$ cat src/rtl/chk_pkg.sv
// Shared types for the output checker: FSM state encoding, checkpoint entry
// layout and the per-entry field mismatch counter.
package chk_pkg;

   typedef enum logic [1:0] {
      ST_IDLE = 2'd0,
      ST_RUN  = 2'd1,
      ST_DONE = 2'd2
   } chk_state_e;

   // Cycle field is stored 32 bits wide so the struct is independent of CYC_W;
   // writers zero-extend, so the upper bits stay zero.
   typedef struct packed {
      logic [31:0] cycle;
      logic [7:0]  a;
      logic [7:0]  b;
      logic [7:0]  c;
      logic        d;
   } chk_entry_t;

   function automatic logic [2:0] mism_cnt(input chk_entry_t e,
                                           input logic [7:0] a,
                                           input logic [7:0] b,
                                           input logic [7:0] c,
                                           input logic       d);
      mism_cnt = {2'b00, (e.a != a)} + {2'b00, (e.b != b)}
               + {2'b00, (e.c != c)} + {2'b00, (e.d != d)};
   endfunction

endpackage

$ cat src/rtl/chk_table.sv
// Checkpoint register file: one synchronous write port, one asynchronous read
// port; clears to zero on reset.
module chk_table
   import chk_pkg::*;
#(
   parameter  int NUM_CHK = 4,
   localparam int IDX_W   = (NUM_CHK > 1) ? $clog2(NUM_CHK) : 1
) (
   input  logic             clk,
   input  logic             rst,
   input  logic             wr_en,
   input  logic [IDX_W-1:0] wr_idx,
   input  chk_entry_t       wr_data,
   input  logic [IDX_W-1:0] rd_idx,
   output chk_entry_t       rd_data
);

   chk_entry_t mem_r [NUM_CHK];

   // Entry storage; out-of-range write indices are dropped.
   always_ff @(posedge clk or negedge rst) begin
      if (!rst) begin
         for (int i = 0; i < NUM_CHK; i++) begin
            mem_r[i] <= '0;
         end
      end else if (wr_en && (int'(wr_idx) < NUM_CHK)) begin
         mem_r[wr_idx] <= wr_data;
      end
   end

   assign rd_data = (int'(rd_idx) < NUM_CHK) ? mem_r[rd_idx] : '0;

endmodule

$ cat config.mk
export PLATFORM = asap7
export DESIGN_NAME = chk_table
export DESIGN_NICKNAME = d
export VERILOG_FILES = /design/src/rtl/chk_pkg.sv /design/src/rtl/chk_table.sv
export SDC_FILE = /design/constraint.sdc
export NUM_CORES = 1
export LEC_CHECK = 0
export BUFFER_PORTS_ARGS = -buffer_cell BUFx3_ASAP7_75t_R
export CORE_UTILIZATION = 40
export CORNER = WC
export CTS_BUF_LIST = BUFx4_ASAP7_75t_R BUFx8_ASAP7_75t_R BUFx16f_ASAP7_75t_R
export CTS_CLUSTER_DIAMETER = 20
export DETAILED_ROUTE_END_ITERATION = 12
export PLACE_DENSITY = 0.62
export SLEW_MARGIN = 10
export SYNTH_ARGS = -nofsm -noshare
export SYNTH_HDL_FRONTEND = slang
export SYNTH_SLANG_ARGS = --single-unit
$ cat constraint.sdc
# times in ps, capacitances in fF
create_clock -name clk -period 460 [get_ports clk]
set_clock_uncertainty 5 [all_clocks]
set_input_delay 23 -clock clk [delete_from_list [all_inputs] [get_ports clk]]
set_output_delay 23 -clock clk [all_outputs]
set_load 5 [all_outputs]
After elaboration in Yosys (flattened, before gate mapping):

Index checks and enable logic that the tools add are counted.
W data, S select, Z words.

* register bits after elaboration: 228
* input bits: 64
* output and inout port bits: 57

* $lt $le $gt $ge: 3
* multiplexer cells: 6
* reduce and logical (&&, ||, !) cells: 1
* bitwise gates (word level): 2

Operators by type and width (count)
* $bwmux W228: 1
* $mux W57: 3
* $bmux W57 S2: 1
* $demux W57 S2: 1
* $ge A3 B3 Y1 const B: 2
* $not A2 Y3: 2
* $lt A3 B1 Y1 const B: 1
* $logic_and A1 B1 Y1: 1

Longest topological paths before layout:

Gate-level depths: netlist of run 1.

* word-level depth: 6
* depth in mapped cells: 7
* depth with buffers taken out: 3

Worst setup path before layout of run 1:

OpenSTA, ideal clock, no wires.

* path kind: input port to output port
* from: in rd_idx[1]
* to: out rd_data[24] in the netlist's numbering
* arrival: 230.7 ps
* stages on the path: 5
* required time: 432.0 ps
* buffers on the path: 2
* setup slack: 201.3 ps
* cell sequence: BUFx2 BUFx2 NAND2x1 OA21x2 AO21x1

RTL lines
* start, declared: line chk_table.sv:14 `input logic [IDX_W-1:0] rd_idx,`
* end, declared: line chk_table.sv:15 `output chk_entry_t rd_data`

==> qor.txt, run 1 <==
====================================================================================================
Library cell with the highest instance count after synthesis .......................... DFFASRHQNx1_ASAP7_75t_R
Core box area .........................................................................    433 sq um
Number of optimization iterations in the first detailed-route pass ....................            4
Highest routed layer ..................................................................           M7
Number of endpoints failing setup at the final stage ..................................            0
Number of antenna diodes ..............................................................            0
Final weighted congestion of routability-driven global placement ......................        0.532
Total Negative Setup Slacks ...........................................................         0 ps
Largest net degree at the start of global routing .....................................           84
Endpoints failing hold ................................................................            0
Top area cells in the synthesized netlist ............................................. DFFASRHQNx1_ASAP7_75t_R (49%), OA21x2_ASAP7_75t_R (10%), AO21x1_ASAP7_75t_R (8.5%)
Max cap viols .........................................................................            0
Layout Nets ...........................................................................        1,928
Post-synthesis cell type count ........................................................           18
Overflow left after global routing ....................................................            0
Clock buffer depth ....................................................................            3
Number of standard-cell rows in the floorplan .........................................           77
Ranking of synthesized cells by instance count ........................................ DFFASRHQNx1_ASAP7_75t_R (228), INVx1_ASAP7_75t_R (173), AO21x1_ASAP7_75t_R (171), OA21x2_ASAP7_75t_R (171), NAND2x1_ASAP7_75t_R (114)
Detail-routed via count per cell ......................................................         6.99
Max VDD drop ..........................................................................      2.47 mV
Wire length per cell after detailed routing ...........................................      2.15 um
Library cell occupying the most area in the post-synthesis netlist .................... DFFASRHQNx1_ASAP7_75t_R
Share of async-settable or async-resettable flops after synthesis .....................         100%
Register area .........................................................................   86.4 sq um
Register bank with the most flops .....................................................        mem_r
M3 wirelength from detailed routing ...................................................      2.18 mm
Number of clock buffers inserted by TritonCTS .........................................           30
Wire length of the first global-routing pass ..........................................      6.85 mm
Detailed-route via count ..............................................................       14,300
Number of global-route vias before repair .............................................       13,100
M2 routed wirelength after detailed routing ...........................................      1.66 mm
Nature of the critical path endpoint ..................................................  output port
Largest registers .....................................................................  mem_r (228)
CP Data Required Time .................................................................       432 ps
Total area of multi-input combinational cells .........................................   71.1 sq um
Leak Pwr ..............................................................................      2080 nW
Startpoint Class ......................................................................         flop
Amount of wire on M4 after detailed routing ...........................................       436 um
Share of final-layout standard cells stronger than drive strength 1 ...................        39.3%
Share of synthesized area occupied by flip-flops and latches ..........................        49.4%
DRC ...................................................................................            0
Antenna violation net count after detailed routing ....................................            0
Number of I/O pins ....................................................................          121
Starting density of the core ..........................................................        40.4%
Arrival time of the worst setup path ..................................................       410 ps
Status ................................................................................    completed
All-Layer GR Usage ....................................................................        9.90%
Period minus WS final .................................................................       438 ps
Netlist area before placement .........................................................    175 sq um
Leading register cell type out of synthesis ........................................... DFFASRHQNx1_ASAP7_75t_R
Highest achievable clock rate .........................................................     2280 MHz
Clock tree from TritonCTS .............................................................        built
Starting DRT DRC Count ................................................................          370
Die Outline Area ......................................................................    525 sq um
Power consumption .....................................................................      1.36 mW
Worst-Skew Late Latency ...............................................................       152 ps
Critical setup path kind ..............................................................      reg2out
Clock-pin slew reported for the worst setup and hold paths after clock tree synthesis .        24 ps
Area fraction of the dominant cell type after synthesis ...............................        49.4%
Max-slew violation count ..............................................................            0
Final Util ............................................................................        51.8%
Path type of the worst min-delay path .................................................     in2async
Area growth from synthesis to layout ..................................................        28.3%
Root buffer selected by CTS ........................................................... BUFx4_ASAP7_75t_R
Width of the die ......................................................................      22.9 um
Fill count ............................................................................        2,289
Number of port buffers ................................................................          120
Pwr per Cell Area ..................................................................... 6080 nW/um^2
Register bit total from synthesis .....................................................          228
Largest fanout of any net on the critical path ........................................            2
Cell count after placement ............................................................        1,686
Number of warnings issued by yosys ....................................................            1
H-tree lvl count ......................................................................            1
Synthesized instance count ............................................................        1,268
Mean cell area of the mapped netlist ..................................................  0.138 sq um
Post-detailed-placement half-perimeter wirelength .....................................      2.44 mm
Vertical die dimension ................................................................      22.9 um
Share of the clock period used by the worst path after layout .........................        95.1%
Total routed wirelength ...............................................................      4.39 mm
RSZ-0062 raised after global routing ..................................................        false
Tightest slew margin relative to the limit ............................................        35.1%
Non-filler instance count after layout ................................................        2,041
TritonCTS Sinks .......................................................................          228
Worst-margin pin slew .................................................................       208 ps
Number of flip-flops in the largest register ..........................................          228
====================================================================================================
power breakdown:
part	total, mW	switching (mW)	internal (mW)
logic	0.403	0.193	0.209
clock network	0.424	0.165	0.258
registers	0.537	0.0411	0.496
total	1.36	0.400	0.963
final timing paths:
| kind | slack, ps | cells past startpoint | endpoint | from |
|---|---|---|---|---|
| hold reg to reg | 101 | 2 | mem_r[145] | mem_r[145] |
| max in group asynchronous | 232 | 7 | mem_r[73] | rst |
| min in group clk | 17 | 5 | mem_r[204] | wr_idx[1] |
| hold / removal | 14 | 6 | mem_r[54] | rst |
| setup / recovery | 22 | 4 | rd_data[24] | mem_r[24] |
| setup reg to reg | 242 | 3 | mem_r[44] | mem_r[44] |
cells by family (layout without fill, tap and decap cells):
| kind of cell | after synthesis | after routing | share of synthesized area [%] |
|---|---|---|---|
| AO/OA/AOI/OAI | 399 | 399 | 22.3 |
| AND/OR/NAND/NOR | 347 | 347 | 18.3 |
| buffers and inverters | 293 | 685 | 9.92 |
| flip-flops | 228 | 228 | 49.4 |
| other | 1 | 228 | 0.0250 |
layer usage:
metal	global-route usage, %	up-vias
M2	24.1	8001
M4	1.91	127
M7	0	-
M6	0	2
M5	2.05	2
M1	-	5239
M3	20.3	888
repair_timing:
action,4_1_cts,5_1_grt
hold buffers,294,6
hold endpoints to repair,456,7
setup buffers,0,0
cell type report:
| class | instances | area share [%] |
|---|---|---|
| Multi-Input combinational cell | 746 | 31.7 |
| Sequential cell | 228 | 38.5 |
| Tap cell | 154 | 2.00 |
| Timing Repair Buffer | 455 | 16.3 |
| Tie cell | 228 | 4.44 |
| Inverter | 175 | 3.44 |
| Clock buffer | 51 | 3.55 |
| Clock inverter | 4 | 0.104 |
stage by stage:
| step | hold slack, ps | area (sq um) | setup slack, ps |
|---|---|---|---|
| floorplan | -10.2 | 185 | 201 |
| global placement | 46.1 | 194 | 108 |
| detailed placement | 46.3 | 194 | 103 |
| CTS | 0.377 | 224 | 17.2 |
| global route | 7.87 | 225 | 1.46 |
| finish | 13.5 | 225 | 22.3 |
placed cells by master, fill, tap and decap left out, drive strengths merged:
cell type    n
NAND2      115
AND3         2
OR4         57
DFFASRHQN  228
BUF        506
OA211       57
TIEHI      228
OR3         58
AND4        57
INV        179
OA21       171
AO21       171
NOR2        58
worst max-delay path: stages, from the launching register on:
cell                     delay [ps]
DFFASRHQNx1_ASAP7_75t_R          95
NAND2x1_ASAP7_75t_R              18
OA211x2_ASAP7_75t_R              59
AO21x1_ASAP7_75t_R               43
BUFx3_ASAP7_75t_R                42
Note: power is estimated with default switching activity, not from simulation.
==> run 2: changes to the inputs <==
--- a/config.mk
+++ b/config.mk
@@ -6,6 +6,7 @@
 export NUM_CORES = 1
 export LEC_CHECK = 0
 export BUFFER_PORTS_ARGS = -buffer_cell BUFx3_ASAP7_75t_R
+export CORE_ASPECT_RATIO = 1.4
 export CORE_UTILIZATION = 40
 export CORNER = WC
 export CTS_BUF_LIST = BUFx4_ASAP7_75t_R BUFx8_ASAP7_75t_R BUFx16f_ASAP7_75t_R
==> qor.txt, run 2 (synthesis results as in run 1) <==
====================================================================================================
Post-Layout Inst Area .................................................................    214 sq um
Proportion of total power due to net switching ........................................        31.3%
Number of endpoints failing setup at the final stage ..................................            0
Final weighted congestion of routability-driven global placement ......................        0.545
Worst reg2reg setup slack .............................................................       245 ps
Register bank with the most flops .....................................................        mem_r
Worst-Skew Late Latency ...............................................................       118 ps
Largest fanout of any net on the critical path ........................................            2
Total Negative Setup Slacks ...........................................................         0 ps
Worst-margin pin slew .................................................................       211 ps
Area growth from synthesis to layout ..................................................        22.2%
Nature of the critical path endpoint ..................................................  output port
Number of standard-cell rows in the floorplan .........................................           91
Starting density of the core ..........................................................        40.5%
Share of final-layout standard cells stronger than drive strength 1 ...................        34.2%
Highest achievable clock rate .........................................................     2490 MHz
All-Layer GR Usage ....................................................................        9.90%
M2 routed wirelength after detailed routing ...........................................      1.63 mm
TritonCTS Sinks .......................................................................          228
Antenna violation net count after detailed routing ....................................            0
Worst hold slack ......................................................................      4.43 ps
Sequential share of power .............................................................        42.5%
Number of antenna diodes ..............................................................            0
Clock tree from TritonCTS .............................................................        built
Instance area at placement ............................................................    195 sq um
Amount of wire on M4 after detailed routing ...........................................       400 um
Number of global-route vias before repair .............................................       12,700
Share of the clock period used by the worst path after layout .........................        87.5%
Number of I/O pins ....................................................................          121
Largest net degree at the start of global routing .....................................           78
CP cell instances ..................................................................... NAND2x1, OA211x2, AO21x1, BUFx3
Number of clock buffers inserted by TritonCTS .........................................           15
Die Outline Area ......................................................................    526 sq um
Critical setup path kind ..............................................................      reg2out
Startpoint Class ......................................................................         flop
Max cap viols .........................................................................            0
Number of optimization iterations in the first detailed-route pass ....................            3
Cell count after placement ............................................................        1,714
Arrival time of the worst setup path ..................................................       374 ps
Vertical die dimension ................................................................      26.7 um
H-tree lvl count ......................................................................            1
Layout Nets ...........................................................................        1,798
Number of flip-flops in the largest register ..........................................          228
Combinational Power Share .............................................................        30.8%
Clock-pin slew reported for the worst setup and hold paths after clock tree synthesis .        23 ps
Width of the die ......................................................................      19.7 um
Critical Path Slowest Stage Cell ...................................................... DFFASRHQNx1_ASAP7_75t_R
Detail-routed via count per cell ......................................................         7.09
Post-detailed-placement half-perimeter wirelength .....................................      2.43 mm
Most frequent cells in the layout ..................................................... DFFASRHQNx1_ASAP7_75t_R (228), TIEHIx1_ASAP7_75t_R (228), BUFx2_ASAP7_75t_R (192)
RSZ-0062 raised after global routing ..................................................        false
Final Util ............................................................................        49.4%
DRC ...................................................................................            0
Detailed-route via count ..............................................................       13,600
Max-slew violation count ..............................................................            0
Number of setup buffers added after CTS ...............................................            0
Post-CTS Hold Fix Bufs ................................................................          185
Number of port buffers ................................................................          120
Endpoints failing hold ................................................................            0
Leak Pwr ..............................................................................      1930 nW
Clock buffer depth ....................................................................            3
Clock network power share .............................................................        26.7%
Tightest slew margin relative to the limit ............................................        34.0%
Root buffer selected by CTS ........................................................... BUFx8_ASAP7_75t_R
Starting DRT DRC Count ................................................................          349
Largest registers .....................................................................  mem_r (228)
Wire length of the first global-routing pass ..........................................      6.71 mm
Path type of the worst min-delay path .................................................       in2reg
Total routed wirelength ...............................................................      4.32 mm
Status ................................................................................    completed
Overflow left after global routing ....................................................            0
Core box area .........................................................................    433 sq um
CP Data Required Time .................................................................       432 ps
Period minus WS final .................................................................       402 ps
Non-filler instance count after layout ................................................        1,923
M3 wirelength from detailed routing ...................................................      2.21 mm
Max VDD drop ..........................................................................      2.49 mV
Pwr per Cell Area ..................................................................... 5920 nW/um^2
Net switching power ...................................................................       396 uW
Internal Pwr Total ....................................................................       868 uW
Wire length per cell after detailed routing ...........................................      2.25 um
Stage delay of the slowest cell on the critical path ..................................        98 ps
====================================================================================================
run 2: changes by cell type in the layout (fill, tap and decap cells not counted), sizes merged:
cell	change
BUF	-147
INV	+1
run 2: worst paths after layout:
check,from,endpoint,cells after the start
min reg2reg,mem_r[137],mem_r[137],2
max reg2reg,mem_r[10],mem_r[10],3
max in group asynchronous,rst,mem_r[127],5
min in group asynchronous,rst,mem_r[178],5
min,wr_data[45],mem_r[216],4
max,mem_r[0],rd_data[0],4
run 2: critical path, delay by kind of cell, from the launching register on:
family / cells / cell delay [ps]
compound gates: 2 / 98
buf+inv: 1 / 40
flops: 1 / 98
simple gates: 1 / 19
run 2: layer usage:
layer / track usage [%] / share of wire, % / up-vias
M3: 21.3 / 51 / 819
M7: 0 / 0 / -
M6: 0 / 0 / 0
M1: - / - / 4963
M2: 23.4 / 38 / 7777
M5: 1.63 / 2.0 / 0
M4: 1.71 / 9.3 / 79
run 2: power groups by stage:
stage | Sequential [mW] | Combinational [mW] | Clock (mW)
floorplan | 0.541 | 0.279 | 0
detailed placement | 0.546 | 0.353 | 0
CTS | 0.538 | 0.390 | 0.342
global placement | 0.545 | 0.351 | 0
finish | 0.538 | 0.390 | 0.338
global route | 0.542 | 0.410 | 0.356
run 2: through the flow:
| stage | total power [mW] | setup slack, ps |
|---|---|---|
| after detailed placement | 0.898 | 97.2 |
| after CTS | 1.27 | 52.9 |
| after floorplan | 0.820 | 201 |
| after global routing | 1.31 | 38.6 |
| final | 1.27 | 57.7 |
| after global placement | 0.895 | 100 |
run 2: layout make-up:
type,instances,area (sq um)
repair buffers,340,28.0
fillers,2301,219
tie cells,228,9.97
clock buffers,19,4.78
well taps,182,5.31
multi-input cells,746,71.1
flip-flops and latches,228,86.4
clock inverters,5,0.437
inverters,175,7.70
==> run 3: changes to the inputs <==
--- a/config.mk
+++ b/config.mk
@@ -5,7 +5,7 @@
 export SDC_FILE = /design/constraint.sdc
 export NUM_CORES = 1
 export LEC_CHECK = 0
-export BUFFER_PORTS_ARGS = -buffer_cell BUFx3_ASAP7_75t_R
+export BUFFER_PORTS_ARGS = -buffer_cell BUFx2_ASAP7_75t_R
 export CORE_ASPECT_RATIO = 1.4
 export CORE_UTILIZATION = 40
 export CORNER = WC
==> qor.txt, run 3 (synthesis results as in run 1) <==
====================================================================================================
Global-route track usage on M2 ........................................................        23.2%
Total routed wirelength ...............................................................      4.39 mm
Clock buffer depth ....................................................................            3
Number of optimization iterations in the first detailed-route pass ....................            4
H-tree lvl count ......................................................................            1
Share of the clock period used by the worst path after layout .........................        89.1%
Final weighted congestion of routability-driven global placement ......................        0.548
Root buffer selected by CTS ........................................................... BUFx8_ASAP7_75t_R
GR M4 Demand/Resource .................................................................        1.72%
TritonCTS Sinks .......................................................................          228
Highest achievable clock rate .........................................................     2440 MHz
Net switching power ...................................................................       403 uW
Pwr per Cell Area ..................................................................... 5900 nW/um^2
Worst-Skew Late Latency ...............................................................       119 ps
Largest registers .....................................................................  mem_r (228)
Wire length of the first global-routing pass ..........................................      6.72 mm
Top delay family on crit path ......................................................... compound AO/OA/AOI/OAI gates
Critical setup path kind ..............................................................      reg2out
Area growth from synthesis to layout ..................................................        22.8%
Vertical die dimension ................................................................      26.7 um
Detailed-route via count ..............................................................       13,700
Status ................................................................................    completed
All-Layer GR Usage ....................................................................        9.99%
Cell count after placement ............................................................        1,720
Nature of the critical path endpoint ..................................................  output port
Combinational Power Share .............................................................        30.3%
Number of I/O pins ....................................................................          121
Die Outline Area ......................................................................    526 sq um
Count of buffering cells on the critical path with inverters included .................            1
CP cell instances ..................................................................... NAND2x1, OA211x2, AO21x1, BUFx2
Post-detailed-placement half-perimeter wirelength .....................................      2.49 mm
Starting DRT DRC Count ................................................................          309
Worst-margin pin slew .................................................................       223 ps
Share of final-layout standard cells stronger than drive strength 1 ...................        35.3%
RSZ-0062 raised after global routing ..................................................        false
Clock tree from TritonCTS .............................................................        built
CP Data Required Time .................................................................       432 ps
Proportion of total power due to net switching ........................................        31.7%
Largest fanout of any net on the critical path ........................................            2
Register area .........................................................................   86.4 sq um
DRC ...................................................................................            0
Startpoint Class ......................................................................         flop
Number of standard-cell rows in the floorplan .........................................           91
Period minus WS final .................................................................       410 ps
Detail-routed via count per cell ......................................................         7.02
Core box area .........................................................................    433 sq um
Stage delay of the slowest cell on the critical path ..................................        96 ps
Clock network power share .............................................................        27.4%
Number of clock buffers inserted by TritonCTS .........................................           15
Arrival time of the worst setup path ..................................................       382 ps
Most frequent cells in the layout ..................................................... BUFx2_ASAP7_75t_R (339), DFFASRHQNx1_ASAP7_75t_R (228), TIEHIx1_ASAP7_75t_R (228)
Number of antenna diodes ..............................................................            0
Wire length per cell after detailed routing ...........................................      2.25 um
Max-slew violation count ..............................................................            0
Fill count ............................................................................        2,372
Path type of the worst min-delay path .................................................       in2reg
Internal Pwr Total ....................................................................       864 uW
Register bank with the most flops .....................................................        mem_r
Overflow left after global routing ....................................................            0
Grt peak-use layer ....................................................................           M2
Number of global-route vias before repair .............................................       12,500
Critical Path Slowest Stage Cell ...................................................... DFFASRHQNx1_ASAP7_75t_R
Number of port buffers ................................................................          120
Width of the die ......................................................................      19.7 um
Non-filler instance count after layout ................................................        1,953
Endpoints failing hold ................................................................            0
Sequential share of power .............................................................        42.4%
Tightest slew margin relative to the limit ............................................        30.2%
Max cap viols .........................................................................            0
Total Negative Setup Slacks ...........................................................         0 ps
Global-route track usage on M3 ........................................................        21.8%
Commonest non-fill, non-tap cell in the layout ........................................ BUFx2_ASAP7_75t_R
Largest net degree at the start of global routing .....................................           81
Layout Nets ...........................................................................        1,828
Number of flip-flops in the largest register ..........................................          228
Starting density of the core ..........................................................        40.5%
Max VDD drop ..........................................................................      2.21 mV
Clock-pin slew reported for the worst setup and hold paths after clock tree synthesis .        28 ps
Total area of multi-input combinational cells .........................................   71.1 sq um
Number of endpoints failing setup at the final stage ..................................            0
Antenna violation net count after detailed routing ....................................            0
Leak Pwr ..............................................................................      1910 nW
====================================================================================================
[run 3: cell types whose count changed in the layout (fill, tap and decap cells not counted), sizes merged]
cell	before	now
INV	180	181
BUF	359	387
CKINVDC	0	1
[run 3: area by class of cell]
class,count,area share [%]
clock buffer,17,2.20
clock inverter,7,0.407
inverter,175,3.60
multi-input combinational,746,33.1
sequential,228,40.2
tap,182,2.47
tie,228,4.64
timing repair buffer,370,13.3
[run 3: worst reg2reg max path: stages, from the launching register on]
cell                     delay (ps)
DFFASRHQNx1_ASAP7_75t_R         103
NOR2x1_ASAP7_75t_R               23
AO21x1_ASAP7_75t_R               30
BUFx2_ASAP7_75t_R                28
[run 3: stage by stage]
step | area, sq um | util [%] | setup slack (ps) | hold slack (ps) | power [mW]
after floorplan | 185 | - | 201 | -10.2 | 0.820
after global placement | 194 | 44.8 | 88.0 | 41.3 | 0.887
after detailed placement | 194 | 44.8 | 85.7 | 40.9 | 0.889
after CTS | 215 | 49.6 | 44.7 | 0.342 | 1.27
after global routing | 215 | 49.7 | 35.4 | 1.02 | 1.31
final | 215 | 49.7 | 50.3 | 2.69 | 1.27
[run 3: power groups by stage]
stage	sequential [mW]	clock, mW	combinational, mW
6_report	0.537	0.347	0.384
5_1_grt	0.541	0.365	0.403
4_1_cts	0.538	0.352	0.383
3_5_place_dp	0.545	0	0.343
3_3_place_gp	0.545	0	0.342
2_1_floorplan	0.541	0	0.279
[run 3: what timing repair did]
item | CTS | global route
setup buffers | 0 | 0
hold buffers | 208 | 1
endpoints found under the setup margin | 0 | 0
hold endpoints to repair | 278 | 1
[run 3: path summary, 6_finish.rpt]
check                             endpoint  depth (start not counted)  slack, ps       start
worst max-delay path            rd_data[3]                          4         50    mem_r[3]
worst min-delay path             mem_r[61]                          5          3  wr_data[4]
worst max register to register   mem_r[48]                          3        245   mem_r[48]
worst min register to register  mem_r[215]                          2        101  mem_r[215]
max in group asynchronous       mem_r[195]                          5        360         rst
min in group asynchronous       mem_r[146]                          5         10         rst
[run 3: metal layers]
layer | up-vias | share of wire (%) | wire (um)
M4 | 85 | 9.9 | 436
M5 | 0 | 2.0 | 89
M1 | 5023 | - | -
M2 | 7742 | 36 | 1590
M3 | 862 | 52 | 2270
M7 | - | 0 | 0
M6 | 0 | 0 | 0
